`src/rtl/manhattan_update_array_if.sv`:
```
// Handshake and data bundle between the back-prop error stage, the Manhattan update
// array and the weight register file. Vectors carry NUM_CH tagged words, ch0 in LSBs.
interface manhattan_update_array_if #(
  parameter int BIT_WIDTH  = 32,
  parameter int EXTRA_BITS = 2,
  parameter int NUM_CH     = 4
);
  localparam int W = BIT_WIDTH + EXTRA_BITS;

  logic                start;
  logic [W-1:0]        eta;
  logic [NUM_CH*W-1:0] Differentiated_Error;
  logic [NUM_CH*W-1:0] Old_Weights;
  logic                busy;
  logic                done;
  logic [NUM_CH*W-1:0] Updated_Weights;
  logic [W-1:0]        New_eta;
  logic                nan_flag;

  modport master (
    output start, eta, Differentiated_Error, Old_Weights,
    input  busy, done, Updated_Weights, New_eta, nan_flag
  );

  modport slave (
    input  start, eta, Differentiated_Error, Old_Weights,
    output busy, done, Updated_Weights, New_eta, nan_flag
  );
endinterface

```
`src/rtl/manhattan_update_array.sv`:
```
// Sequential Manhattan-rule weight update: w -= |eta|*sign(dE) for NUM_CH tagged IEEE
// single weights through one pipelined adder, followed by an optional eta decay.
module manhattan_update_array #(
  parameter int BIT_WIDTH   = 32,
  parameter int EXTRA_BITS  = 2,
  parameter int NUM_CH      = 4,
  parameter int ADD_LATENCY = 3,
  parameter int ETA_SHIFT   = 1
) (
  input logic clk,
  input logic rst,
  manhattan_update_array_if.slave bus
);
  localparam int W  = BIT_WIDTH + EXTRA_BITS;
  localparam int IW = (NUM_CH > 1) ? $clog2(NUM_CH) : 1;
  localparam int L  = ADD_LATENCY;
  localparam logic [1:0] TAG_ZERO = 2'b00, TAG_NORM = 2'b01, TAG_INF = 2'b10, TAG_NAN = 2'b11;
  localparam logic [L-1:0] UP_MASK = ~(L'(1) << (L - 1));

  typedef enum logic [1:0] {IDLE, ISSUE, DRAIN, FINISH} state_t;

  // Tagged IEEE single add, round-to-nearest-even, denormals flushed to zero.
  function automatic logic [33:0] fp_add(input logic [33:0] a, input logic [33:0] b);
    logic        a_zero, b_zero, a_inf, b_inf, swap, sub, sgn, rnd;
    logic [30:0] big, sml;
    logic [26:0] mb, ms, mask;
    logic [27:0] sum;
    logic [24:0] m;
    int          e, d, lz;
    fp_add = '0;
    a_zero = (a[33:32] == TAG_ZERO) || (a[30:23] == 8'd0);
    b_zero = (b[33:32] == TAG_ZERO) || (b[30:23] == 8'd0);
    a_inf  = (a[33:32] == TAG_INF);
    b_inf  = (b[33:32] == TAG_INF);
    if (a[33:32] == TAG_NAN || b[33:32] == TAG_NAN || (a_inf && b_inf && a[31] != b[31]))
      fp_add = {TAG_NAN, 32'h7FC00000};
    else if (a_inf)           fp_add = {TAG_INF, a[31], 8'hFF, 23'd0};
    else if (b_inf)           fp_add = {TAG_INF, b[31], 8'hFF, 23'd0};
    else if (a_zero && b_zero) fp_add = '0;
    else if (a_zero)          fp_add = {TAG_NORM, b[31:0]};
    else if (b_zero)          fp_add = {TAG_NORM, a[31:0]};
    else begin
      swap = b[30:0] > a[30:0];
      big  = swap ? b[30:0] : a[30:0];
      sml  = swap ? a[30:0] : b[30:0];
      sgn  = swap ? b[31] : a[31];
      sub  = a[31] ^ b[31];
      e    = int'(big[30:23]);
      d    = int'(big[30:23]) - int'(sml[30:23]);
      mb   = {1'b1, big[22:0], 3'b000};
      ms   = {1'b1, sml[22:0], 3'b000};
      if (d > 26) ms = 27'd1;
      else if (d > 0) begin
        mask = (27'd1 << d) - 27'd1;
        ms   = (ms >> d) | {26'd0, |(ms & mask)};
      end
      sum = sub ? ({1'b0, mb} - {1'b0, ms}) : ({1'b0, mb} + {1'b0, ms});
      if (sum != 28'd0) begin
        if (sum[27]) begin
          sum = (sum >> 1) | {27'd0, sum[0]};
          e   = e + 1;
        end else begin
          lz = 0;
          for (int i = 0; i < 27; i++) if (sum[i]) lz = 26 - i;
          sum = sum << lz;
          e   = e - lz;
        end
        rnd = sum[2] & (sum[1] | sum[0] | sum[3]);
        m   = {1'b0, sum[26:3]} + {24'd0, rnd};
        if (m[24]) begin
          m = m >> 1;
          e = e + 1;
        end
        if (e >= 255)   fp_add = {TAG_INF, sgn, 8'hFF, 23'd0};
        else if (e > 0) fp_add = {TAG_NORM, sgn, e[7:0], m[22:0]};
      end
    end
  endfunction

  function automatic logic [33:0] eta_decay(input logic [33:0] e, input logic used);
    eta_decay = {e[33:32], 1'b0, e[30:0]};
    if (used) begin
      if (e[33])
        eta_decay = e;
      else if (e[33:32] == TAG_ZERO || e[30:23] <= 8'(ETA_SHIFT))
        eta_decay = '0;
      else
        eta_decay = {TAG_NORM, 1'b0, e[30:23] - 8'(ETA_SHIFT), e[22:0]};
    end
  endfunction

  state_t        r_state, w_state_nxt;
  logic [W-1:0]  r_eta;
  logic [1:0]    r_de_tag [NUM_CH];
  logic          r_de_sgn [NUM_CH];
  logic [W-1:0]  r_w_old  [NUM_CH];
  logic [W-1:0]  r_slot   [NUM_CH];
  logic [W-1:0]  r_upd    [NUM_CH];
  logic [W-1:0]  w_slot_nxt [NUM_CH];
  logic [IW-1:0] r_ch_idx;
  logic          r_used, r_nan, r_nan_flag;
  logic [W-1:0]  r_new_eta;
  logic [W-1:0]  r_res_p [L];
  logic [IW-1:0] r_idx_p [L];
  logic [L-1:0]  r_vld_p;
  logic          w_issue, w_last, w_bypass;
  logic [W-1:0]  w_opb, w_issue_res;

  // Issue stage: bypassed channels still ride the pipe so latency never varies.
  assign w_issue     = (r_state == ISSUE);
  assign w_last      = (r_ch_idx == IW'(NUM_CH - 1));
  assign w_bypass    = (r_de_tag[r_ch_idx] == TAG_ZERO) || (r_de_tag[r_ch_idx] == TAG_NAN);
  assign w_opb       = {TAG_NORM, ~r_de_sgn[r_ch_idx], r_eta[30:0]};
  assign w_issue_res = w_bypass ? r_w_old[r_ch_idx] : fp_add(r_w_old[r_ch_idx], w_opb);

  // Retire stage: the result leaving the pipe on the FINISH edge is folded in directly.
  always_comb begin
    for (int c = 0; c < NUM_CH; c++)
      w_slot_nxt[c] = (r_vld_p[L-1] && r_idx_p[L-1] == IW'(c)) ? r_res_p[L-1] : r_slot[c];
  end

  always_comb begin
    w_state_nxt = r_state;
    unique case (r_state)
      IDLE:    if (bus.start) w_state_nxt = ISSUE;
      ISSUE:   if (w_last) w_state_nxt = DRAIN;
      DRAIN:   if ((r_vld_p & UP_MASK) == '0) w_state_nxt = FINISH;
      FINISH:  w_state_nxt = IDLE;
      default: w_state_nxt = IDLE;
    endcase
  end

  always_ff @(posedge clk) begin
    if (rst) begin
      r_state    <= IDLE;
      r_ch_idx   <= '0;
      r_vld_p    <= '0;
      r_used     <= 1'b0;
      r_nan      <= 1'b0;
      r_nan_flag <= 1'b0;
      r_new_eta  <= '0;
      for (int c = 0; c < NUM_CH; c++) r_upd[c] <= '0;
    end else begin
      r_state    <= w_state_nxt;
      r_vld_p[0] <= w_issue;
      for (int s = 1; s < L; s++) r_vld_p[s] <= r_vld_p[s-1];
      if (r_state == IDLE && bus.start) begin
        r_ch_idx <= '0;
        r_used   <= 1'b0;
        r_nan    <= 1'b0;
      end
      if (w_issue) begin
        if (!w_last) r_ch_idx <= r_ch_idx + 1'b1;
        r_used <= r_used | ~w_bypass;
        r_nan  <= r_nan | (r_de_tag[r_ch_idx] == TAG_NAN);
      end
      if (r_state == DRAIN && w_state_nxt == FINISH) begin
        for (int c = 0; c < NUM_CH; c++) r_upd[c] <= w_slot_nxt[c];
        r_nan_flag <= r_nan;
        r_new_eta  <= eta_decay(r_eta, r_used);
      end
    end
  end

  always_ff @(posedge clk) begin
    if (r_state == IDLE && bus.start) begin
      r_eta <= bus.eta;
      for (int c = 0; c < NUM_CH; c++) begin
        r_de_tag[c] <= bus.Differentiated_Error[c*W+W-1 -: 2];
        r_de_sgn[c] <= bus.Differentiated_Error[c*W+31];
        r_w_old[c]  <= bus.Old_Weights[c*W +: W];
      end
    end
    r_res_p[0] <= w_issue_res;
    r_idx_p[0] <= r_ch_idx;
    for (int s = 1; s < L; s++) begin
      r_res_p[s] <= r_res_p[s-1];
      r_idx_p[s] <= r_idx_p[s-1];
    end
    if (r_vld_p[L-1]) r_slot[r_idx_p[L-1]] <= r_res_p[L-1];
  end

  assign bus.busy     = (r_state != IDLE);
  assign bus.done     = (r_state == FINISH);
  assign bus.New_eta  = r_new_eta;
  assign bus.nan_flag = r_nan_flag;
  for (genvar g = 0; g < NUM_CH; g++) begin : g_out
    assign bus.Updated_Weights[g*W +: W] = r_upd[g];
  end
endmodule

```
`src/flat_wrapper.sv`:
```
// flat-port wrapper written by rule: the top's interface ports become plain ports
module manhattan_update_array_flat 
#(
  parameter int BIT_WIDTH   = 32,
  parameter int EXTRA_BITS  = 2,
  parameter int NUM_CH      = 4,
  parameter int ADD_LATENCY = 3,
  parameter int ETA_SHIFT   = 1
)
  (clk, rst, bus_start, bus_eta, bus_Differentiated_Error, bus_Old_Weights, bus_busy, bus_done, bus_Updated_Weights, bus_New_eta, bus_nan_flag);
  manhattan_update_array_if #(.BIT_WIDTH(BIT_WIDTH), .EXTRA_BITS(EXTRA_BITS), .NUM_CH(NUM_CH)) bus_i ();
  input logic clk;
  input logic rst;
  input wire logic [$bits(bus_i.start)-1:0] bus_start;
  input wire logic [$bits(bus_i.eta)-1:0] bus_eta;
  input wire logic [$bits(bus_i.Differentiated_Error)-1:0] bus_Differentiated_Error;
  input wire logic [$bits(bus_i.Old_Weights)-1:0] bus_Old_Weights;
  output wire logic [$bits(bus_i.busy)-1:0] bus_busy;
  output wire logic [$bits(bus_i.done)-1:0] bus_done;
  output wire logic [$bits(bus_i.Updated_Weights)-1:0] bus_Updated_Weights;
  output wire logic [$bits(bus_i.New_eta)-1:0] bus_New_eta;
  output wire logic [$bits(bus_i.nan_flag)-1:0] bus_nan_flag;
  assign bus_i.start = bus_start;
  assign bus_i.eta = bus_eta;
  assign bus_i.Differentiated_Error = bus_Differentiated_Error;
  assign bus_i.Old_Weights = bus_Old_Weights;
  assign bus_busy = bus_i.busy;
  assign bus_done = bus_i.done;
  assign bus_Updated_Weights = bus_i.Updated_Weights;
  assign bus_New_eta = bus_i.New_eta;
  assign bus_nan_flag = bus_i.nan_flag;
  manhattan_update_array #(.BIT_WIDTH(BIT_WIDTH), .EXTRA_BITS(EXTRA_BITS), .NUM_CH(NUM_CH), .ADD_LATENCY(ADD_LATENCY), .ETA_SHIFT(ETA_SHIFT)) u_core (.clk(clk), .rst(rst), .bus(bus_i));
endmodule
```
`config.mk`:
```
export PLATFORM = asap7
export DESIGN_NAME = manhattan_update_array_flat
export DESIGN_NICKNAME = d
export VERILOG_FILES = /design/src/rtl/manhattan_update_array_if.sv /design/src/rtl/manhattan_update_array.sv /design/src/flat_wrapper.sv
export SDC_FILE = /design/constraint.sdc
export NUM_CORES = 1
export LEC_CHECK = 0
export ABC_AREA = 1
export BUFFER_PORTS_ARGS = -buffer_cell BUFx2_ASAP7_75t_R
export CAP_MARGIN = 20
export CORE_AREA = 1 1 30.7 30.9
export CORNER = BC
export DETAILED_ROUTE_END_ITERATION = 8
export DIE_AREA = 0 0 31.7 31.9
export PLACE_DENSITY = 0.87
export SLEW_MARGIN = 5
export SYNTH_ARGS = -nofsm -noshare
export SYNTH_HDL_FRONTEND = slang
export SYNTH_SLANG_ARGS = --single-unit
```
`constraint.sdc`:
```
# times in ps, capacitances in fF
create_clock -name clk -period 3050 [get_ports clk]
set_input_delay 305 -clock clk [delete_from_list [all_inputs] [get_ports clk]]
set_output_delay 305 -clock clk [all_outputs]
set_load 2 [all_outputs]
```
==> After elaboration in Yosys (flattened, before gate mapping) <==
Memory sizes are Yosys's and may differ from the RTL's. A register that Yosys moved wholly into a read port is not among the register bits.
Index checks and enable logic that the tools add are counted.
{ "classes": {"n_addsub": 10, "n_lt_le_gt_ge": 6, "n_eq_ne": 11, "shift": 3, "muxes": 109, "bitwise": 15, "n_reduce_logical": 22} }
{ "ops": {"columns": ["operator", "n"], "rows": [
  ["2-to-1 mux 32 bit", 21],
  ["2-to-1 mux 34 bit", 18],
  ["2-to-1 mux 27 bit", 14],
  ["2-to-1 mux 5 bit", 27],
  ["2-to-1 mux 33 bit", 2],
  ["greater-than comparator 32 x 1 -> 1 bit, second input constant", 2],
  ["2-to-1 mux 31 bit", 2],
  ["OR 27 x 1 -> 27 bit", 2],
  ["adder 32 x 2 -> 32 bit, second input constant", 1],
  [">= comparator 32 x 9 -> 1 bit, second input constant", 1],
  ["greater-than comparator 32 x 6 -> 1 bit, second input constant", 1],
  ["left shift 1 x 32 -> 27 bit, first input constant", 1],
  ["left shift 28 x 32 -> 27 bit", 1],
  ["right shift 27 x 32 -> 27 bit", 1],
  ["subtractor 9 x 32 -> 32 bit", 1],
  ["greater-than comparator 31 bit", 1],
  ["adder 27 x 27 -> 28 bit", 1],
  ["2-to-1 mux 28 bit", 1],
  ["nonzero test 28 bit", 1],
  ["subtractor 27 x 27 -> 28 bit", 1],
  ["bitwise AND 27 bit", 1],
  ["OR reduction 27 bit", 1],
  ["subtractor 27 x 1 -> 27 bit, second input constant", 1],
  ["adder 24 x 1 -> 25 bit", 1],
  ["21 further kinds", 72]
]} }
{ "totals": {"reg_bits": 78, "ramBits": 528, "input_bits": 309, "output_inout_bits": 173, "wordCells": 191, "memories": 7} }
{ "mem_list": {"columns": ["memory", "words", "width", "rd", "rd_ports_with_merged_regs", "write_ports", "line", "source"], "rows": [
  ["u_core.r_slot", 4, 34, 4, 0, 1, "manhattan_update_array.sv:97", "logic [W-1:0] r_slot [NUM_CH];"],
  ["u_core.r_upd", 4, 34, 4, 0, 4, "manhattan_update_array.sv:98", "logic [W-1:0] r_upd [NUM_CH];"],
  ["u_core.r_w_old", 4, 34, 1, 1, 4, "manhattan_update_array.sv:96", "logic [W-1:0] r_w_old [NUM_CH];"],
  ["u_core.r_res_p", 3, 34, 3, 0, 3, "manhattan_update_array.sv:103", "logic [W-1:0] r_res_p [L];"],
  ["u_core.r_de_tag", 4, 2, 1, 1, 4, "manhattan_update_array.sv:94", "logic [1:0] r_de_tag [NUM_CH];"],
  ["u_core.r_idx_p", 3, 2, 3, 0, 3, "manhattan_update_array.sv:104", "logic [IW-1:0] r_idx_p [L];"],
  ["1 more memories", null, null, null, null, null, null, null]
]} }

==> Logic depth before layout (Yosys ltp) <==
Gate-level depths: netlist of the first run.
{ "depth": {"ltp_word": 80, "ltp_mapped": 77, "mapped_depth_nobuf": 72} }

==> Worst setup path before layout of the first run <==
No wires, ideal clock.
{ "synth_timing": {"kind": "register to register", "from": "register u_core.r_ch_idx[0] (netlist name)", "to": "memory u_core.r_res_p[0][19] (netlist name)", "t_arrival_ps": 1100.8, "t_required_ps": 3034.7, "path_slack_ps": 1933.9, "stages_incl_launch_ff": 70, "path_buffers": 7, "path_cell_list": "DFFHQNx1 BUFx6f BUFx6f BUFx6f OAI21x1 NAND2x1 XOR2x2 NAND2x1 NOR2x2 NAND2x2 NOR2x2 NAND2x1 OAI21x1 BUFx6f NAND2x2 NAND2x2 AOI21x1 XOR2x2 [... 34 more ...] OAI21x1 AOI21x1 AOI21x1 NOR2x1 NAND2x2 NOR2x2 NAND2x2 INVx6 NAND2x2 AND2x2 NOR2x2 NAND2x1 NOR2x1 AOI21x1 NAND2x2 BUFx6f OA21x2 OAI21x1"} }
{ "synth_lines": {"columns": ["item", "line"], "rows": [
  ["end, declared", "manhattan_update_array.sv:103"]
]} }

==> summary.md, run 1 <==
| Metric | Value |
|---|---|
| Status | finished, final reports clean |
| Max H-tree Level | 1 |
| Placed Cells | 5118 |
| Routability cong. | 0.664 |
| Final Instance Count excl. Fillers | 5173 |
| Clk sink count | 606 |
| Mapped Cells | 4713 |
| Post-synthesis sequential area ratio | 31.2% |
| Final hold violation count | 0 |
| M4 Wirelength | 1770 um |
| Die ar. | 1010 sq um |
| Worst-margin pin slew | 299 ps |
| Class of the worst hold path | reg2reg |
| Die W | 31.7 um |
| # IOs | 482 |
| DP Area | 577 sq um |
| Maximum clock frequency | 572 MHz |
| Synthesized Nets | 5022 |
| Critical Path RT | 3110 ps |
| Filler cells | 4337 |
| Setup Viol. Count Final | 0 |
| Row count | 110 |
| Total length of routed wires | 12400 um |
| P&R area growth vs syn | 4.32% |
| Largest fanout on the critical path | 114 |
| Crit path arrival time | 1809 ps |
| Asr flop ratio synth | 0% |
| Vias in the first global route | 36.0k |
| Design Area, Final | 591 sq um |
| Iteration-0 DRC Markers | 973 |
| Clock slew at reported path FFs | 17 ps |
| Worst skew pair latency | 86 ps |
| CTS Buf Count | 29 |
| Via count | 40.0k |
| Final hold slack | 17.8 ps |
| Largest net degree at the start of global routing | 117 |
| Final Skew | 14.9 ps |
| Part of the cycle the worst path needs | 57.3% |
| Mean Syn Cell Area | 0.120 sq um |
| Critical path type | reg2reg |
| CP Launch Type | register |
| All-Layer GR Usage | 14.5% |
| CTS Root Cell | BUFx8 |
| Share of cells above drive strength 1 | 20.2% |
| Yosys Warn Count | 3 |
| Core area | 880 sq um |
| Slowest stage delay, CP | 127 ps |
| Ant diodes | 0 |
| Remaining antenna violation count after routing | 0 |
| Layout Nets | 5183 |
| Most frequent cells after synthesis | NAND2x1 (643), INVx1 (617), DFFHQNx1 (606) |
| Top_reg_cell synth | DFFHQNx1 |
| Relative slew slack | 6.46% |
| Vias/cell | 7.74 |
| I/O Buffers | 357 |
| Register area | 177 sq um |
| Clk buf depth | 3 |
| M3 routed WL | 6000 um |
| Max Cap Viol | 0 |
| Setup crit end kind | register |
| Wire length on M2 | 4260 um |
| Starting density of the core | 64.4% |
| Die Ht | 31.9 um |
| DR DRC count | 0 |
| Post-DR wirelength/cell | 2.40 um |
| Crit path time final | 1749 ps |
| Mapped Area | 567 sq um |
| First-pass GRT wire length | 19000 um |
| GRT Residual Overflow | 0 |
| Most frequent cell after synthesis | NAND2x1 |
| Cell taking the most area after synthesis | DFFHQNx1 |
| Main area contributors after synthesis | DFFHQNx1 (31%), NAND2x1 (9.9%), NOR2x1 (8.9%), OAI21x1 (8.0%), AOI21x1 (6.6%) |
| Max-slew violations | 0 |
| Worst-path cell with the longest stage delay | INVx1 |
| RSZ-0062 raised after global routing | no |
| Netlist cell types | 51 |
| First-pass detailed-route iteration total | 4 |
| Final HPWL DP | 9630 um |
| CP dominant cell by count | NAND2x1 |
| # Post-CTS Setup Buffers | 0 |
| Post-CTS sizing | 0 |
| CTS Hold Bufs | 0 |
| Multi-input gate area | 335 sq um |
| FF+latch count, synth | 606 |
| Final setup TNS | 0 ps |
| CTS tree | built |
| Yosys top cell area share | 31.2% |
==> logic make-up after synthesis <==
| logic type | Yosys count | synth area share [%] |
|---|---|---|
| AOI/OAI and AO/OA | 1372 | 26.5 |
| and+or+nand+nor | 1736 | 29.6 |
| DFF | 606 | 31.2 |
| adders and majority gates | 1 | 0.0232 |
| xor gates and xnor gates | 103 | 2.92 |
| buffers and inverters | 895 | 9.76 |
==> flip-flops by register name, indices dropped and copies added (netlist names) <==
signal	cells
u_core.r_de_sgn	4
u_core.bus.nan_flag	1
u_core.r_de_tag	8
u_core.r_used	1
u_core.r_eta	34
u_core.r_slot	136
u_core.r_res_p	102
u_core.r_nan	1
u_core.r_vld_p	3
u_core.r_ch_idx	2
u_core.r_upd	136
u_core.r_idx_p	6
u_core.r_w_old	136
u_core.r_state	2
u_core.bus.New_eta	34
==> metrics by stage <==
step,util [%],setup WS [ps]
floorplan,-,1934
global placement,65.5,1404
detailed placement,65.5,1393
CTS,67.1,1366
global route,67.1,1275
finish,67.1,1301
==> worst max-delay path, delay by kind of cell, from the launching register on <==
kind / cells / cell delay [ps]
xor gates and xnor gates: 2 / 101
AOI/OAI and AO/OA: 17 / 283
and+or+nand+nor: 34 / 704
DFF: 1 / 100
buffers and inverters: 10 / 342
==> layout by cell type (no fill, tap or decap), types with 7 or more instances in the layout <==
master | netlist | layout
NAND2x1 | 643 | 643
INVx1 | 617 | 616
DFFHQNx1 | 606 | 604
NOR2x1 | 574 | 572
OAI21x1 | 387 | 387
BUFx2 | 140 | 358
AO21x1 | 347 | 347
AOI21x1 | 320 | 320
AND2x2 | 220 | 220
AO32x1 | 141 | 141
NAND3x1 | 116 | 115
OA21x2 | 102 | 102
XOR2x2 | 87 | 87
AND3x1 | 52 | 51
NAND2x2 | 39 | 39
AO22x1 | 36 | 36
NOR2x2 | 30 | 32
BUFx16f | 0 | 27
NOR3x1 | 24 | 24
BUFx3 | 12 | 18
INVx2 | 16 | 17
XNOR2x2 | 13 | 13
AOI22x1 | 12 | 12
INVx3 | 5 | 11
OR2x2 | 10 | 10
OAI22x1 | 7 | 7
OA211x2 | 7 | 7
AND5x1 | 7 | 7
==> routing by layer <==
metal	part of all wire, %	vias up	track usage, %
M3	48	2878	29.8
M7	0.064	-	0.0887
M6	0.016	2	0.0246
M1	-	15600	-
M2	34	21300	33.8
M5	3.2	2	2.89
M4	14	304	4.16
==> path summary, 6_finish.rpt <==
path / startpoint / end / slack [ps] / cells past startpoint
setup / recovery: u_core.r_ch_idx[1]$_SDFF_PP0_ / u_core.r_res_p[0][8]$_DFF_P_ / 1301 / 63
hold / removal: u_core.r_res_p[0][47]$_DFF_P_ / u_core.r_res_p[0][81]$_DFF_P_ / 18 / 1
setup reg to reg: u_core.r_ch_idx[1]$_SDFF_PP0_ / u_core.r_res_p[0][8]$_DFF_P_ / 1301 / 63
hold reg to reg: u_core.r_res_p[0][47]$_DFF_P_ / u_core.r_res_p[0][81]$_DFF_P_ / 18 / 1
==> layout make-up <==
cell class | count | area share (%)
clock buffer | 42 | 2.06
clock inverter | 12 | 0.293
inverter | 644 | 4.89
multi-input combinational | 3212 | 56.6
sequential | 606 | 29.9
tap | 276 | 1.36
timing repair buffer | 381 | 4.85
Power of run 1 is left out: the tool's default activity adds up to more than one toggle a clock period on the data nets, which glitch-free logic cannot reach.
==> run 2, diff against run 1 <==
- CORE_AREA: 1 1 30.7 30.9 -> 1 1 31.9 32.1
- DIE_AREA: 0 0 31.7 31.9 -> 0 0 32.9 33.1
- PLACE_DENSITY: 0.87 -> 0.81
- clock period: 3050 -> 1700 ps (I/O delays scaled with it)
==> run 2 against run 1 <==
Effect of this change:
- core utilization down 4.9 points
- register-to-register slack worse by 1200 ps
- highest routed layer is now M6
- count of clock-buffer cells in the layout up 2
- routed wire length up 2.3%
- critical path depth unchanged
==> summary.md, run 2 (synthesis results as in run 1) <==
| Metric | Value |
|---|---|
| Status | finished, final reports clean (unchanged) |
| Clk buf depth | 3 (unchanged) |
| Clk sink count | 606 (unchanged) |
| M3 usage | 27.5% (was 29.8%) |
| Max Cap Viol | 0 (unchanged) |
| Setup crit end kind | register (unchanged) |
| Largest net degree at the start of global routing | 136 (was 117) |
| Flop-to-flop setup slack | 76 ps (was 1301 ps) |
| DR DRC count | 0 (unchanged) |
| Final setup TNS | 0 ps (unchanged) |
| I/O Buffers | 357 (unchanged) |
| Layout Nets | 5192 (was 5183) |
| Critical Path RT | 1761 ps (was 3110 ps) |
| Total length of routed wires | 12700 um (was 12400 um) |
| Class of the worst hold path | reg2reg (unchanged) |
| Worst r2r dst | u_core.r_res_p[0][3]$_DFF_P_ (was u_core.r_res_p[0][8]$_DFF_P_) |
| Slowest stage delay, CP | 74 ps (was 127 ps) |
| Busiest grt layer | M2 (unchanged) |
| Worst-margin pin slew | 290 ps (was 299 ps) |
| First-pass GRT wire length | 19200 um (was 19000 um) |
| Maximum clock frequency | 616 MHz (was 572 MHz) |
| RSZ-0062 raised after global routing | no (unchanged) |
| Worst-path cell with the longest stage delay | DFFHQNx3 (was INVx1) |
| Die ar. | 1090 sq um (was 1010 sq um) |
| Via count | 40.2k (was 40.0k) |
| Row count | 114 (was 110) |
| M4 GRT Util | 3.11% (was 4.16%) |
| Part of the cycle the worst path needs | 95.5% (was 57.3%) |
| GRT Residual Overflow | 0 (unchanged) |
| # Post-CTS Setup Buffers | 0 (unchanged) |
| Clock slew at reported path FFs | 17 ps (about the same) |
| Max H-tree Level | 1 (unchanged) |
| Setup Viol. Count Final | 0 (unchanged) |
| Reg2Reg Depth | 63 (unchanged) |
| P&R area growth vs syn | 4.28% (was 4.32%) |
| Die W | 32.9 um (was 31.7 um) |
| Ant diodes | 0 (unchanged) |
| CTS Root Cell | BUFx8 (unchanged) |
| Worst Hold End | u_core.r_res_p[0][89]$_DFF_P_ (was u_core.r_res_p[0][81]$_DFF_P_) |
| Starting density of the core | 59.7% (was 64.4%) |
| Largest fanout on the critical path | 54 (was 114) |
| Global routing usage on M2 | 33.3% (was 33.8%) |
| Remaining antenna violation count after routing | 0 (unchanged) |
| Iteration-0 DRC Markers | 938 (was 973) |
| WHS Path Cells | 1 (unchanged) |
| Post-DR wirelength/cell | 2.45 um (was 2.40 um) |
| Max-slew violations | 0 (unchanged) |
| All-Layer GR Usage | 13.5% (was 14.5%) |
| R2R Path Start | u_core.r_ch_idx[0]$_SDFF_PP0_ (was u_core.r_ch_idx[1]$_SDFF_PP0_) |
| CTS Buf Count | 29 (unchanged) |
| Routability cong. | 0.630 (was 0.664) |
| First-pass detailed-route iteration total | 4 (unchanged) |
| Core area | 949 sq um (was 880 sq um) |
| Worst skew pair latency | 85 ps (was 86 ps) |
| Relative slew slack | 9.29% (was 6.46%) |
| Crit path time final | 1624 ps (was 1749 ps) |
| CP Launch Type | register (unchanged) |
| Post-CTS sizing | 0 (unchanged) |
| Vias in the first global route | 35.2k (was 36.0k) |
| Final Skew | 12.3 ps (was 14.9 ps) |
| Share of cells above drive strength 1 | 20.4% (was 20.2%) |
| Critical path type | reg2reg (unchanged) |
| Final hold violation count | 0 (unchanged) |
| # IOs | 482 (unchanged) |
| Crit path arrival time | 1685 ps (was 1809 ps) |
| Setup WS post-layout | 76.4 ps (was 1301 ps) |
| Final HPWL DP | 9890 um (was 9630 um) |
| Post-Place Setup Slack | 148 ps (was 1393 ps) |
| Vias/cell | 7.75 (was 7.74) |
| Commonest cells after routing, fill and taps aside | NAND2x1 (643), INVx1 (616), DFFHQNx1 (604), NOR2x1 (572), OAI21x1 (387) (unchanged) |
| HP Start | u_core.r_res_p[0][55]$_DFF_P_ (was u_core.r_res_p[0][47]$_DFF_P_) |
| Filler cells | 5017 (was 4337) |
| CTS Hold Bufs | 0 (unchanged) |
| Die Ht | 33.1 um (was 31.9 um) |
| Commonest non-fill, non-tap cell in the layout | NAND2x1 (unchanged) |
| CTS tree | built (unchanged) |
run 2: cell count changes in the layout (fill, tap and decap cells not counted), sizes merged:
cell and delta:
BUF +11, INV -2
run 2: per-layer routing:
layer / up-vias / wire length, um
M6: 0 / 2
M1: 15600 / -
M5: 4 / 289
M4: 266 / 1510
M7: - / 0
M2: 21800 / 4760
M3: 2586 / 6160
run 2: area by class of cell:
class | count | area (sq um) | area share [%]
multi-input cells | 3212 | 335 | 56.7
clock buffers | 44 | 11.2 | 1.90
flip-flops and latches | 606 | 177 | 29.9
inverters | 644 | 28.9 | 4.89
clock inverters | 10 | 1.47 | 0.249
well taps | 286 | 8.34 | 1.41
repair buffers | 390 | 29.3 | 4.97
run 2: metrics by stage:
stage / instance area (sq um) / util, % / hold slack [ps] / std cells
after global routing: 591 / 62.3 / 24.0 / 5192
after CTS: 591 / 62.3 / 21.5 / 5192
after detailed placement: 578 / 60.9 / 28.4 / 5138
final: 591 / 62.3 / 21.2 / 5192
after floorplan: 567 / - / 28.2 / 4713
after global placement: 578 / 60.9 / 28.3 / 5136
run 2: worst max path at each step:
| stage | from | to | slack [ps] | cells after the start |
|---|---|---|---|---|
| 3_5_place_dp | u_core.r_ch_idx[1]$_SDFF_PP0_ | u_core.r_res_p[0][6]$_DFF_P_ | 148 | 63 |
| 3_3_place_gp | u_core.r_ch_idx[1]$_SDFF_PP0_ | u_core.r_res_p[0][2]$_DFF_P_ | 148 | 65 |
| 2_1_floorplan | u_core.r_ch_idx[0]$_SDFF_PP0_ | u_core.r_res_p[0][19]$_DFF_P_ | 584 | 69 |
| 4_1_cts | u_core.r_ch_idx[1]$_SDFF_PP0_ | u_core.r_res_p[0][16]$_DFF_P_ | 125 | 63 |
| 6_report | u_core.r_ch_idx[0]$_SDFF_PP0_ | u_core.r_res_p[0][3]$_DFF_P_ | 76 | 63 |
| 5_1_grt | u_core.r_ch_idx[1]$_SDFF_PP0_ | u_core.r_res_p[0][3]$_DFF_P_ | 47 | 65 |
run 2: critical path: cells and delay by family, from the launching register on:
kind                   cells  cell delay, ps
XOR/XNOR                   3             171
AO/OA/AOI/OAI             21             418
AND/OR/NAND/NOR           32             607
flip-flops                 1              74
buffers and inverters      7             197
Power of run 2 is left out for the same reason.
==> run 3, diff against run 2 <==
- PLACE_DENSITY: 0.81 -> 0.82
==> run 3 against run 2 <==
Effect of this change:
- the run now ends with max-slew violations unresolved
- design area rose by 0.46%
- register-to-register slack barely moved
- hold slack got worse by 2.4 ps
- critical path type unchanged
- global-route usage barely moved
==> summary.md, run 3 (synthesis results as in run 1) <==
| Metric | Value |
|---|---|
| Die Ht | 33.1 um (unchanged) |
| Total length of routed wires | 12600 um (was 12700 um) |
| Post-CTS sizing | 0 (unchanged) |
| Die W | 32.9 um (unchanged) |
| Relative slew slack | -6.29% (was 9.29%) |
| Worst skew pair latency | 86 ps (was 85 ps) |
| I/O Buffers | 357 (unchanged) |
| Critical path type | reg2reg (unchanged) |
| Final Skew | 13.1 ps (was 12.3 ps) |
| Via count | 40.0k (was 40.2k) |
| Core area | 949 sq um (unchanged) |
| Crit path time final | 1624 ps (about the same) |
| Max-slew violations | 24 (was 0) |
| Post-Place Setup Slack | 173 ps (was 148 ps) |
| Maximum clock frequency | 616 MHz (about the same) |
| Part of the cycle the worst path needs | 95.5% (about the same) |
| Iteration-0 DRC Markers | 1047 (was 938) |
| RSZ-0062 raised after global routing | no (unchanged) |
| # IOs | 482 (unchanged) |
| Violated checks | max-slew violations |
| Final HPWL DP | 9820 um (was 9890 um) |
| Largest net degree at the start of global routing | 136 (unchanged) |
| Row count | 114 (unchanged) |
| First-pass detailed-route iteration total | 7 (was 4) |
| Commonest non-fill, non-tap cell in the layout | NAND2x1 (unchanged) |
| Setup crit end kind | register (unchanged) |
| Max H-tree Level | 1 (unchanged) |
| CP Launch Type | register (unchanged) |
| CTS Root Cell | BUFx8 (unchanged) |
| R2R Path Start | u_core.r_ch_idx[0]$_SDFF_PP0_ (unchanged) |
| Clock slew at reported path FFs | 18 ps (was 17 ps) |
| CTS Buf Count | 30 (was 29) |
| Slowest stage delay, CP | 72 ps (was 74 ps) |
| Clk buf depth | 3 (unchanged) |
| Critical Path RT | 1762 ps (was 1761 ps) |
| Share of cells above drive strength 1 | 20.4% (about the same) |
| Remaining antenna violation count after routing | 0 (unchanged) |
| Vias in the first global route | 35.7k (was 35.2k) |
| Setup WS post-layout | 76.1 ps (was 76.4 ps) |
| CTS tree | built (unchanged) |
| Clk sink count | 606 (unchanged) |
| Die ar. | 1090 sq um (unchanged) |
| Post-DR wirelength/cell | 2.42 um (was 2.45 um) |
| DR DRC count | 0 (unchanged) |
| # Post-CTS Setup Buffers | 0 (unchanged) |
| Worst-path cell with the longest stage delay | DFFHQNx3 (unchanged) |
| CTS Hold Bufs | 0 (unchanged) |
| Ant diodes | 0 (unchanged) |
| Class of the worst hold path | reg2reg (unchanged) |
| CP startpoint | u_core.r_ch_idx[0]$_SDFF_PP0_ (unchanged) |
| First-pass GRT wire length | 19100 um (was 19200 um) |
| HP Start | u_core.r_res_p[0][51]$_DFF_P_ (was u_core.r_res_p[0][55]$_DFF_P_) |
| GRT Residual Overflow | 0 (unchanged) |
| Largest fanout on the critical path | 91 (was 54) |
| Final setup TNS | 0 ps (unchanged) |
| CP dominant cell by count | AOI21x1 |
| Crit path arrival time | 1686 ps (was 1685 ps) |
| Setup Viol. Count Final | 0 (unchanged) |
| Commonest cells after routing, fill and taps aside | NAND2x1 (643), INVx1 (616), DFFHQNx1 (604), NOR2x1 (572), OAI21x1 (387) (unchanged) |
| Max Cap Viol | 0 (unchanged) |
| Routability cong. | 0.627 (was 0.630) |
| Layout Nets | 5195 (was 5192) |
| All-Layer GR Usage | 13.5% (about the same) |
| Worst-margin pin slew | 340 ps (was 290 ps) |
| Status | finished, violations left (was finished, final reports clean) |
| Starting density of the core | 59.7% (unchanged) |
| Final hold violation count | 0 (unchanged) |
| P&R area growth vs syn | 4.75% (was 4.28%) |
| Vias/cell | 7.70 (was 7.75) |
==> run 3: final timing paths <==
kind                                        end  cells after the start  slack (ps)
setup / recovery   u_core.r_res_p[0][9]$_DFF_P_                     64          76
hold / removal    u_core.r_res_p[0][85]$_DFF_P_                      1          19
hold reg to reg   u_core.r_res_p[0][85]$_DFF_P_                      1          19
setup reg to reg   u_core.r_res_p[0][9]$_DFF_P_                     64          76
==> run 3: critical path: cells and delay by family, from the launching register on <==
family                 cells  cell delay (ps)
AND/OR/NAND/NOR           33              628
AO/OA/AOI/OAI             19              410
buffers and inverters      9              154
XOR/XNOR                   3              132
flip-flops                 1               72
==> run 3: layout make-up <==
cell class / count / area (sq um)
Inverter: 644 / 28.9
Tap cell: 286 / 8.34
Clock buffer: 49 / 12.9
Timing Repair Buffer: 392 / 29.5
Sequential cell: 606 / 177
Clock inverter: 7 / 2.32
Fill cell: 4867 / 355
Multi-Input combinational cell: 3212 / 335
==> run 3: stage by stage <==
step / hold slack (ps) / cell area [sq um] / utilization [%] / std cells
2_1_floorplan: 28.2 / 567 / - / 4713
3_3_place_gp: 28.4 / 578 / 60.9 / 5139
3_5_place_dp: 28.4 / 578 / 60.9 / 5140
4_1_cts: 16.5 / 594 / 62.5 / 5196
5_1_grt: 18.5 / 594 / 62.5 / 5196
6_report: 18.9 / 594 / 62.5 / 5196
==> run 3: layer usage <==
| metal | vias to the layer above | wire [um] | global-route usage (%) |
|---|---|---|---|
| M7 | - | 0 | 0 |
| M6 | 0 | 8 | 0 |
| M5 | 8 | 320 | 2.08 |
| M4 | 279 | 1590 | 3.81 |
| M3 | 2582 | 6100 | 27.5 |
| M2 | 21600 | 4550 | 32.3 |
| M1 | 15600 | - | - |
Power of run 3 is left out for the same reason.
